### config.mk
export PLATFORM = ihp-sg13g2
export DESIGN_NAME = uart_host_sequencer_flat
export DESIGN_NICKNAME = d
export VERILOG_FILES = /design/src/rtl/uart_host_pkg.sv /design/src/rtl/uart_host_if.sv /design/src/rtl/uart_host_rr_arb.sv /design/src/rtl/uart_host_sequencer.sv /design/src/flat_wrapper.sv
export SDC_FILE = /design/constraint.sdc
export NUM_CORES = 1
export LEC_CHECK = 0
export BUFFER_PORTS_ARGS = -buffer_cell sg13g2_buf_2
export CAP_MARGIN = 20
export CORE_MARGIN = 22
export CORE_UTILIZATION = 52
export CTS_CLUSTER_DIAMETER = 100
export CTS_CLUSTER_SIZE = 7
export DETAILED_ROUTE_END_ITERATION = 8
export GPL_TIMING_DRIVEN = 0
export PLACE_DENSITY = 0.95
export SYNTH_ARGS = -nofsm -noshare
export SYNTH_HDL_FRONTEND = slang
export SYNTH_SLANG_ARGS = --single-unit
### constraint.sdc
create_clock -name clk -period 2.6 [get_ports clk]
set_input_delay 0.39 -clock clk [delete_from_list [all_inputs] [get_ports clk]]
set_output_delay 0.39 -clock clk [all_outputs]
set_load 0.02 [all_outputs]
### src/rtl/uart_host_pkg.sv
// rtl/uart_host_pkg.sv - shared types and codes for the UART host sequencer
// Purpose: sequencer state enum, wrapper op codes (ren_wen) and baud-rate codes.
// Ports: none (package).
package uart_host_pkg;

    typedef enum logic [1:0] {
        IDLE   = 2'b00,
        PULSE  = 2'b01,
        GAP    = 2'b10,
        RDWAIT = 2'b11
    } seqState_t;

    // ren_wen op codes on control[3:2]
    localparam logic [1:0] OP_NONE = 2'b00;
    localparam logic [1:0] OP_WR   = 2'b01;
    localparam logic [1:0] OP_RD   = 2'b10;
    localparam logic [1:0] OP_CLR  = 2'b11;

    // baud-rate select codes on control[1:0]
    localparam logic [1:0] RATE_DEFAULT = 2'b00;
    localparam logic [1:0] RATE_9600    = 2'b01;
    localparam logic [1:0] RATE_50000   = 2'b10;
    localparam logic [1:0] RATE_115200  = 2'b11;

    function automatic int maxOf3(input int a, input int b, input int c);
        int m;
        m = (a > b) ? a : b;
        return (m > c) ? m : c;
    endfunction

endpackage

### src/rtl/uart_host_if.sv
// rtl/uart_host_if.sv - pin bundle between the sequencer and the UART tapeout wrapper
// Purpose: groups the wrapper control/data/error pins.
// Ports: uart_control[3:0] ({ren_wen, rate}), uart_tx_data[7:0], uart_rx_data[7:0], uart_err.
// Modports: master = sequencer side, slave = wrapper side.
interface uart_host_if;

    logic [3:0] uart_control;
    logic [7:0] uart_tx_data;
    logic [7:0] uart_rx_data;
    logic       uart_err;

    modport master (
        output uart_control,
        output uart_tx_data,
        input  uart_rx_data,
        input  uart_err
    );

    modport slave (
        input  uart_control,
        input  uart_tx_data,
        output uart_rx_data,
        output uart_err
    );

endinterface

### src/rtl/uart_host_rr_arb.sv
// rtl/uart_host_rr_arb.sv - 2-way round-robin arbiter with clear override
// Purpose: picks clear, write or read while enabled; write/read ties alternate.
// Ports: clk, nReset, en (arbitrate this cycle), clrReq/wrReq/rdReq in,
//        grantClr/grantWr/grantRd out (one-hot, combinational).
module uart_host_rr_arb (
    input  logic clk,
    input  logic nReset,
    input  logic en,
    input  logic clrReq,
    input  logic wrReq,
    input  logic rdReq,
    output logic grantClr,
    output logic grantWr,
    output logic grantRd
);

    // 1 = last write/read grant went to write; resets to "read" so write wins the first tie
    logic lastWr;

    always_comb begin
        grantClr = 1'b0;
        grantWr  = 1'b0;
        grantRd  = 1'b0;
        if (en) begin
            if (clrReq) begin
                grantClr = 1'b1;
            end else if (wrReq && rdReq) begin
                grantWr = !lastWr;
                grantRd = lastWr;
            end else begin
                grantWr = wrReq;
                grantRd = rdReq;
            end
        end
    end

    // clear grants leave the write/read fairness pointer untouched
    always_ff @(posedge clk or negedge nReset) begin
        if (!nReset) begin
            lastWr <= 1'b0;
        end else if (grantWr) begin
            lastWr <= 1'b1;
        end else if (grantRd) begin
            lastWr <= 1'b0;
        end
    end

endmodule

### src/rtl/uart_host_sequencer.sv
// rtl/uart_host_sequencer.sv - byte requests to UART wrapper pulse-then-idle control sequences
// Purpose: arbitrates write/read/clear requests, issues one-cycle ren_wen pulses
//          followed by idle gaps, returns read bytes and latches the baud select.
// Ports: clk, nReset; wr_valid/wr_data/wr_ready (write requester);
//        rd_req/rd_ack/rd_valid/rd_data/rd_empty (read requester); clr_req; rate_sel;
//        uart (wrapper pins, master modport); err_sticky, busy, zero_drop status.
module uart_host_sequencer
    import uart_host_pkg::*;
#(
    parameter int GapCycles = 2,
    parameter int RdLatency = 3,
    parameter int WrHold    = 3
) (
    input  logic              clk,
    input  logic              nReset,
    input  logic              wr_valid,
    input  logic [7:0]        wr_data,
    output logic              wr_ready,
    input  logic              rd_req,
    output logic              rd_ack,
    output logic              rd_valid,
    output logic [7:0]        rd_data,
    output logic              rd_empty,
    input  logic              clr_req,
    input  logic [1:0]        rate_sel,
    uart_host_if.master       uart,
    output logic              err_sticky,
    output logic              busy,
    output logic              zero_drop
);

    localparam int CntMax = maxOf3(GapCycles, RdLatency, WrHold);
    localparam int CntW   = $clog2(CntMax + 1);
    localparam logic [CntW-1:0] CntTop   = CntW'(CntMax);
    localparam logic [CntW-1:0] GapEnd   = CntW'(GapCycles);
    localparam logic [CntW-1:0] RdEnd    = CntW'(RdLatency);
    localparam logic [CntW-1:0] HoldLoad = CntW'(WrHold);

    seqState_t       state;
    seqState_t       stateNext;
    logic [1:0]      opReg;
    logic [1:0]      rateReg;
    logic [7:0]      txReg;
    logic [CntW-1:0] phaseCnt;   // cycles elapsed since the PULSE cycle
    logic [CntW-1:0] holdCnt;    // remaining tx hold cycles after PULSE
    logic            grantClr;
    logic            grantWr;
    logic            grantRd;
    logic            inIdle;
    logic            wrZero;
    logic            gapDone;
    logic            rdDone;
    logic            clearDone;

    assign inIdle    = (state == IDLE);
    assign wrZero    = (wr_data == 8'h00);
    assign gapDone   = (phaseCnt >= GapEnd);
    assign rdDone    = (phaseCnt >= RdEnd);
    assign clearDone = (state == GAP) && gapDone && (opReg == OP_CLR);

    uart_host_rr_arb arb (
        .clk      (clk),
        .nReset   (nReset),
        .en       (inIdle),
        .clrReq   (clr_req),
        .wrReq    (wr_valid),
        .rdReq    (rd_req),
        .grantClr (grantClr),
        .grantWr  (grantWr),
        .grantRd  (grantRd)
    );

    always_ff @(posedge clk or negedge nReset) begin
        if (!nReset) begin
            state <= IDLE;
        end else begin
            state <= stateNext;
        end
    end

    always_comb begin
        stateNext = state;
        case (state)
            IDLE: begin
                // a zero-byte write is consumed here without ever reaching the wrapper
                if (grantClr || grantRd || (grantWr && !wrZero)) begin
                    stateNext = PULSE;
                end
            end
            PULSE:  stateNext = GAP;
            GAP: begin
                if (gapDone) begin
                    stateNext = (opReg == OP_RD) ? RDWAIT : IDLE;
                end
            end
            RDWAIT: begin
                if (rdDone) begin
                    stateNext = IDLE;
                end
            end
            default: stateNext = IDLE;
        endcase
    end

    assign wr_ready          = grantWr;
    assign rd_ack            = grantRd;
    assign zero_drop         = grantWr && wrZero;
    assign busy              = !inIdle;
    assign uart.uart_control = {((state == PULSE) ? opReg : OP_NONE), rateReg};
    assign uart.uart_tx_data = txReg;

    always_ff @(posedge clk or negedge nReset) begin
        if (!nReset) begin
            opReg      <= OP_NONE;
            rateReg    <= RATE_DEFAULT;
            txReg      <= 8'h00;
            holdCnt    <= '0;
            phaseCnt   <= '0;
            rd_valid   <= 1'b0;
            rd_data    <= 8'h00;
            rd_empty   <= 1'b0;
            err_sticky <= 1'b0;
        end else begin
            if (grantClr) begin
                opReg <= OP_CLR;
            end else if (grantRd) begin
                opReg <= OP_RD;
            end else if (grantWr) begin
                opReg <= OP_WR;
            end

            // baud select only moves between operations
            if (inIdle && !(grantClr || grantWr || grantRd)) begin
                rateReg <= rate_sel;
            end

            // tx byte appears with PULSE and stays for WrHold cycles after it
            if (grantWr && !wrZero) begin
                txReg   <= wr_data;
                holdCnt <= HoldLoad;
            end else if (holdCnt != '0) begin
                holdCnt <= holdCnt - CntW'(1);
            end else begin
                txReg <= 8'h00;
            end

            if (state == PULSE) begin
                phaseCnt <= CntW'(1);
            end else if (phaseCnt != CntTop) begin
                phaseCnt <= phaseCnt + CntW'(1);
            end

            rd_valid <= (state == RDWAIT) && rdDone;
            if ((state == RDWAIT) && rdDone) begin
                rd_data  <= uart.uart_rx_data;
                rd_empty <= (uart.uart_rx_data == 8'h00);
            end

            // a new error in the clearing cycle wins over the clear
            if (uart.uart_err) begin
                err_sticky <= 1'b1;
            end else if (clearDone) begin
                err_sticky <= 1'b0;
            end
        end
    end

endmodule

### src/flat_wrapper.sv
// flat-port wrapper written by rule: the top's interface ports become plain ports
module uart_host_sequencer_flat import uart_host_pkg::*;
#(
    parameter int GapCycles = 2,
    parameter int RdLatency = 3,
    parameter int WrHold    = 3
)
  (clk, nReset, wr_valid, wr_data, wr_ready, rd_req, rd_ack, rd_valid, rd_data, rd_empty, clr_req, rate_sel, err_sticky, busy, zero_drop, uart_uart_control, uart_uart_tx_data, uart_uart_rx_data, uart_uart_err);
  uart_host_if uart_i ();
  input  logic clk;
  input  logic nReset;
  input  logic wr_valid;
  input  logic [7:0] wr_data;
  output logic wr_ready;
  input  logic rd_req;
  output logic rd_ack;
  output logic rd_valid;
  output logic [7:0] rd_data;
  output logic rd_empty;
  input  logic clr_req;
  input  logic [1:0] rate_sel;
  output logic err_sticky;
  output logic busy;
  output logic zero_drop;
  output wire logic [$bits(uart_i.uart_control)-1:0] uart_uart_control;
  output wire logic [$bits(uart_i.uart_tx_data)-1:0] uart_uart_tx_data;
  input wire logic [$bits(uart_i.uart_rx_data)-1:0] uart_uart_rx_data;
  input wire logic [$bits(uart_i.uart_err)-1:0] uart_uart_err;
  assign uart_uart_control = uart_i.uart_control;
  assign uart_uart_tx_data = uart_i.uart_tx_data;
  assign uart_i.uart_rx_data = uart_uart_rx_data;
  assign uart_i.uart_err = uart_uart_err;
  uart_host_sequencer #(.GapCycles(GapCycles), .RdLatency(RdLatency), .WrHold(WrHold)) u_core (.clk(clk), .nReset(nReset), .wr_valid(wr_valid), .wr_data(wr_data), .wr_ready(wr_ready), .rd_req(rd_req), .rd_ack(rd_ack), .rd_valid(rd_valid), .rd_data(rd_data), .rd_empty(rd_empty), .clr_req(clr_req), .rate_sel(rate_sel), .uart(uart_i), .err_sticky(err_sticky), .busy(busy), .zero_drop(zero_drop));
endmodule
=== After elaboration in Yosys (flattened, before gate mapping) ===
Index checks and enable logic that the tools add are counted.

* Input port bits: 24
* Bits in registers: 30

* Muxes and demuxes: 27
* Order comparisons: 2
* Reductions and logical operators: 25
* Equality and inequality tests: 10
* Add/sub/neg operators: 2

{| class="wikitable"
|+ Operators by type and width
! kind !! number
|-
| $mux W2 || 12
|-
| $logic_not A8 Y1 || 2
|-
| $mux W8 || 2
|-
| $mux W1 || 12
|-
| $reduce_bool A2 Y1 || 5
|-
| $eq A2 B2 Y1 const B || 4
|-
| $pmux W2 S4 || 1
|-
| $logic_and A1 B1 Y1 || 7
|-
| $ne A2 B1 Y1 const B || 3
|-
| $ge A2 B2 Y1 const B || 2
|-
| $logic_not A1 Y1 || 4
|-
| $logic_or A1 B1 Y1 || 4
|-
| $ne A2 B2 Y1 const B || 2
|-
| $reduce_and A3 Y1 || 1
|-
| $reduce_bool A3 Y1 || 1
|-
| $add A2 B1 Y2 const B || 1
|-
| $eq A2 B1 Y1 const B || 1
|-
| $logic_not A2 Y1 || 1
|-
| $sub A2 B1 Y2 const B || 1
|}

=== Depth between registers and ports, before layout ===
* Depth after elaboration: 8
* Gate-level depth with buffers: 6
* Depth with buffers taken out: 4

=== Modules after synthesis ===
A second synthesis with hierarchy kept.

* Cells, all modules: 112
* Area total of the unflattened synthesis: 2347.8 um2

{| class="wikitable"
|+ By module, submodules not included
! module !! area an instance (um2) !! cells each !! instances !! sequential area each (um2)
|-
| uart_host_sequencer || 2224.5 || 103 || 1 || 1420.7
|-
| uart_host_rr_arb || 123.4 || 9 || 1 || 49.0
|}

=== Least setup slack after synthesis ===
Ideal clock, no wire load.

* Kind: input to output
* Start point: input wr_valid
* End point: output zero_drop
* Arrival time: 976 ps
* Cell stages on the path: 4
* Slack: 1234 ps
* Path through: inv_1 nor4_2 buf_4 and3_1

* Word-level cells in the longest chain between the ends: 5

{| class="wikitable"
|+ RTL lines
! item !! line !! source
|-
| start, declared || flat_wrapper.sv:12 || <nowiki>input logic wr_valid;</nowiki>
|-
| $logic_and A1 B1 Y1 || uart_host_rr_arb.sv:27 || <nowiki>end else if (wrReq && rdReq) begin</nowiki>
|-
| $mux W1 (*) || uart_host_rr_arb.sv:27 ||
|-
| $mux W1 (*) || uart_host_rr_arb.sv:25 || <nowiki>if (clrReq) begin</nowiki>
|-
| $mux W1 (*) || uart_host_rr_arb.sv:24 || <nowiki>if (en) begin</nowiki>
|-
| via wr_ready || flat_wrapper.sv:14 || <nowiki>output logic wr_ready;</nowiki>
|-
| $logic_and A1 B1 Y1 (*) || uart_host_sequencer.sv:107 || <nowiki>assign zero_drop = grantWr && wrZero;</nowiki>
|-
| end, declared || flat_wrapper.sv:24 || <nowiki>output logic zero_drop;</nowiki>
|}

The timed path passes the listed nets; every way through them passes the cells marked *.

=== Worst setup path in the final report ===
* Start point: register u_core.state[1]
* End point: output zero_drop

* Word-level cells in the longest chain between the ends: 3

{| class="wikitable"
|+ RTL lines
! item !! line !! source
|-
| start, declared || uart_host_sequencer.sv:39 || <nowiki>seqState_t state;</nowiki>
|-
| start signal, assigned || uart_host_sequencer.sv:77 || <nowiki>state <= stateNext;</nowiki>
|-
| $logic_not A2 Y1 || uart_host_sequencer.sv:55 || <nowiki>assign inIdle = (state == IDLE);</nowiki>
|-
| $mux W1 || uart_host_rr_arb.sv:24 ||
|-
| $logic_and A1 B1 Y1 || uart_host_sequencer.sv:107 ||
|}

No other way between the ends.

==> results.md <==
Logic synthesis:
- The synthesized netlist cell count is around 120.
- Summing the sequential cell areas from Yosys gives approximately three fifths of the chip area.
- In this run the cell area of the synthesized design comes to between 2000 and 2500 um^2.
- After synthesis, the mean cell area works out to around 20 um^2.
- The number of storage elements in the synthesis netlist is 30.
- The number of nets in the synthesized netlist is around 150.
- For this run, the leading register cell type out of synthesis is sg13g2_dfrbpq_1.
- The post-synthesis cell type count is 23.
- The Yosys warning count is 1.

GRT:
- Entering global routing, the biggest net connects 9 pins.
- The aggregate global routing overflow is 0.
- The via count of the first global-routing pass came to roughly 1100.
- The first global-routing pass estimated about 8000 um of wire.
- Global routing consumed, over all layers together, under 10% of the routing resources.
- The number of antenna violations at the first check in global routing is 0.

Setup path:
- The largest fanout on the critical path is 8.
- The worst reg2reg path depth is 7.
- The launch point of the worst path is u_core.state[1].
- The setup path with the least slack is of type register to output pin.
- The endpoint of the most critical register-to-register path is u_core.uart.uart_tx_data[0].
- The number of gates on the worst path with buffers counted is 7.
- Across all register-to-register paths, the minimum setup slack is 1.35 ns.
- The most frequent cell on the critical path is sg13g2_buf_4.
- The worst reg2reg path startpoint is u_core.state[1].
- The signal on the critical path passes through or2_1 > buf_4 > nor4_2 > buf_4 > buf_1 > and3_1 > buf_2.
- The critical path contains buffers and inverters numbering 4 combined.
- The endpoint type of the worst setup path is an output pin.
- STA classifies the critical path startpoint as a register.
- The worst stage delay on the critical path is between 0.2 and 0.25 ns.
- The capture point of the critical path is zero_drop.
- The kind of cell with the highest combined delay along the critical path is buffers and inverters.
- The critical path required time is between 2 and 2.5 ns.
- The slowest stage of the critical path belongs to the cell sg13g2_dfrbpq_1.
- Data arrives at the worst endpoint at between 1 and 1.5 ns.

Cells and area:
- In the layout the commonest cells are 59 x sg13g2_buf_2, 30 x sg13g2_dfrbpq_1, 22 x sg13g2_nand2_1.
- The diode insertion count for antenna repair is 0.
- The layout has 219 filler cells.
- The count of placed standard cells in the final layout, fillers left out is ~190.
- The share of layout cells above drive strength 1 is roughly a third.
- Summing all multi-input logic gate instances after layout gives around 840 um^2.
- The final net count is ~220.
- The commonest non-fill, non-tap cell in the layout is sg13g2_buf_2.
- Summing all non-filler instances in the final layout gives an area of between 3000 and 4000 um^2.
- The share of the core filled with cells is approximately 69%.
- Registers take 1470 um^2.
- The post-synthesis to final-layout area growth is 25.2%.

STA:
- The final-layout worst hold slack is a little over 0.3 ns.
- The final count of pins violating max slew is 0.
- After routing, the total negative slack on setup checks comes to 0 ns.
- The worst pin sits at a relative slew slack of approximately 91%.
- The measured slew at the worst slew-check pin is 0.225 ns.
- The maximum operating frequency is about 0.55 GHz.
- Setup violations remaining at the end of the flow were counted as 0.
- The maximum clock skew at final layout is 0.00487 ns.
- The ratio of final minimum period to clock period is a little over two thirds.
- Setup repair after global routing left no endpoint under its margin.
- The number of max-fanout violations in the final report is 0.
- The number of endpoints with negative hold slack in the final report is 0.
- The minimum clock period after layout is 1.82 ns.

Floorplanning:
- The design received a total of 0 well taps at floorplan.
- The row count is 17.
- The effective utilization at floorplan is 55.2%.
- Pin placement for this block handled 51 I/O pins.
- Measured along the y axis, the die boundary spans 112 um.
- The core region is roughly 4300 um^2.
- From left edge to right edge, the die measures about 110 um.
- The die covers ~13000 um^2.

Clocking:
- The maximum buffer depth of the clock tree is 2.
- The clock root buffer is sg13g2_buf_2.
- The clock latency at the later pin of the worst-skew pair is 0.23 ns.
- The total number of clock tree sinks is 30.
- Post-CTS repair changed the size of 0 cells.
- The number of hold buffers added after CTS was 0.
- In this run the number of H-tree levels came out at 3.
- The clock-pin slew on the worst setup and hold paths is about 0.05 ns.
- The number of post-CTS setup repair buffers is 0.
- The CTS tree is built.
- The number of clock buffers added by TritonCTS is 9.

Placed design:
- The final estimated routing congestion in global placement is 0.570.
- The placement-stage cell area is between 2000 and 3000 um^2.
- The post-placement cell count is between 150 and 200.
- The half-perimeter wire length of the detailed placement result is roughly 4300 um.
- The number of I/O port buffers is 50.

Hold path:
- In this run the worst hold path is classified as register to register.

Detailed routing:
- The starting DRC count in detailed routing is 83.
- In the routed layout, each cell is associated on average with a via count of approximately 5.7.
- The total number of vias is about 1100.
- The final layout contains routed wiring with a total length of between 5000 and 6000 um.
- After detailed routing, the number of remaining DRC violations is 0.
- The total iterations of the first detailed-routing run is 4.
- Dividing the detail-routed wire length by the instance count gives 27.0 um.
- In this run the remaining antenna-violating nets after routing total 0.

Power and ir drop:
- Across the VDD grid, the largest voltage drop is 2610 uV.
- In this run the static leakage power is about 0.10 uW.
- The total power density per cell area is about 500 nW/um^2.

Outcome:
- The flow ran to the end, and the final reports show no timing, DRC or antenna violations.

Run:
- Max-cap violations in this run came to 0.
[metal layers]
layer	GRT usage, %	wire, um	vias to the layer above
Metal5	0	0	-
Metal2	16.5	2850	493
Metal3	9.06	2250	19
Metal1	-	-	579
Metal4	0	89	0
[flip-flops by register name (all words and copies together) (netlist names)]
name and flops:
u_core.rd_data 8, u_core.uart.uart_tx_data 8, u_core.holdCnt 2, u_core.opReg 2
u_core.phaseCnt 2, u_core.rateReg 2, u_core.state 2, u_core.arb.lastWr 1
u_core.err_sticky 1, u_core.rd_empty 1, u_core.rd_valid 1
[worst register-to-register path: stages, from the launching register on]
cell             delay, ns
sg13g2_dfrbpq_1       0.23
sg13g2_or2_1          0.13
sg13g2_buf_4          0.09
sg13g2_nor4_2         0.18
sg13g2_and2_1         0.15
sg13g2_buf_8          0.07
sg13g2_buf_1          0.17
sg13g2_o21ai_1        0.10
[power by group]
part	internal (uW)	switching, uW
Sequential	848	76.4
Clock	69.8	98.4
Combinational	214	240
[cell families (layout without fill, tap and decap cells)]
group	after synthesis	count (layout)	synth area share (%)
AOI/OAI and AO/OA	21	21	8.46
buffers and inverters	10	79	3.93
DFF	30	30	61.2
muxes	10	10	7.55
and+or+nand+nor	52	52	18.9
[Yosys cell counts (2+ instances only)]
library cell / n / share of area (%)
sg13g2_o21ai_1: 16 / 6.0
sg13g2_a21o_1: 3 / 1.6
sg13g2_nor2b_1: 4 / 1.5
sg13g2_buf_4: 2 / 1.2
sg13g2_nor2_1: 5 / 1.5
sg13g2_nand4_1: 2 / 0.91
sg13g2_or2_1: 2 / 0.76
sg13g2_nor4_1: 4 / 1.8
sg13g2_nand3_1: 2 / 0.76
sg13g2_dfrbpq_1: 30 / 61
sg13g2_nand2b_1: 2 / 0.76
sg13g2_and2_1: 5 / 1.9
sg13g2_buf_1: 2 / 0.60
sg13g2_inv_1: 5 / 1.1
sg13g2_nand2_1: 22 / 6.6
sg13g2_mux2_1: 10 / 7.6
[final cells by class]
| class | instances | share of cell area (%) |
|---|---|---|
| buffer | 5 | 2.23 |
| clock buffer | 9 | 2.72 |
| clock inverter | 2 | 0.362 |
| inverter | 5 | 0.905 |
| multi-input combinational | 83 | 27.9 |
| sequential | 30 | 48.9 |
| timing repair buffer | 58 | 17.0 |
[metrics by stage]
stage                     setup WS, ns  power (uW)
final                            0.778        1550
after global routing             0.657        1630
after detailed placement         0.916        1390
after CTS                        0.771        1560
after global placement            1.09        1350
after floorplan                   1.23        1200
[how the worst min path moves through the flow]
stage                                     start  slack [ns]  depth (start not counted)                           to
floorplan                     u_core.holdCnt[0]        0.27                          1            u_core.holdCnt[0]
global placement                u_core.rd_empty        0.27                          2              u_core.rd_empty
detailed placement  u_core.uart.uart_tx_data[7]        0.29                          2  u_core.uart.uart_tx_data[7]
CTS                 u_core.uart.uart_tx_data[6]        0.31                          2  u_core.uart.uart_tx_data[6]
global route                      uart_uart_err        0.30                          2            u_core.err_sticky
finish              u_core.uart.uart_tx_data[5]        0.30                          2  u_core.uart.uart_tx_data[5]
No activity file was read; power rests on OpenSTA's default activity.
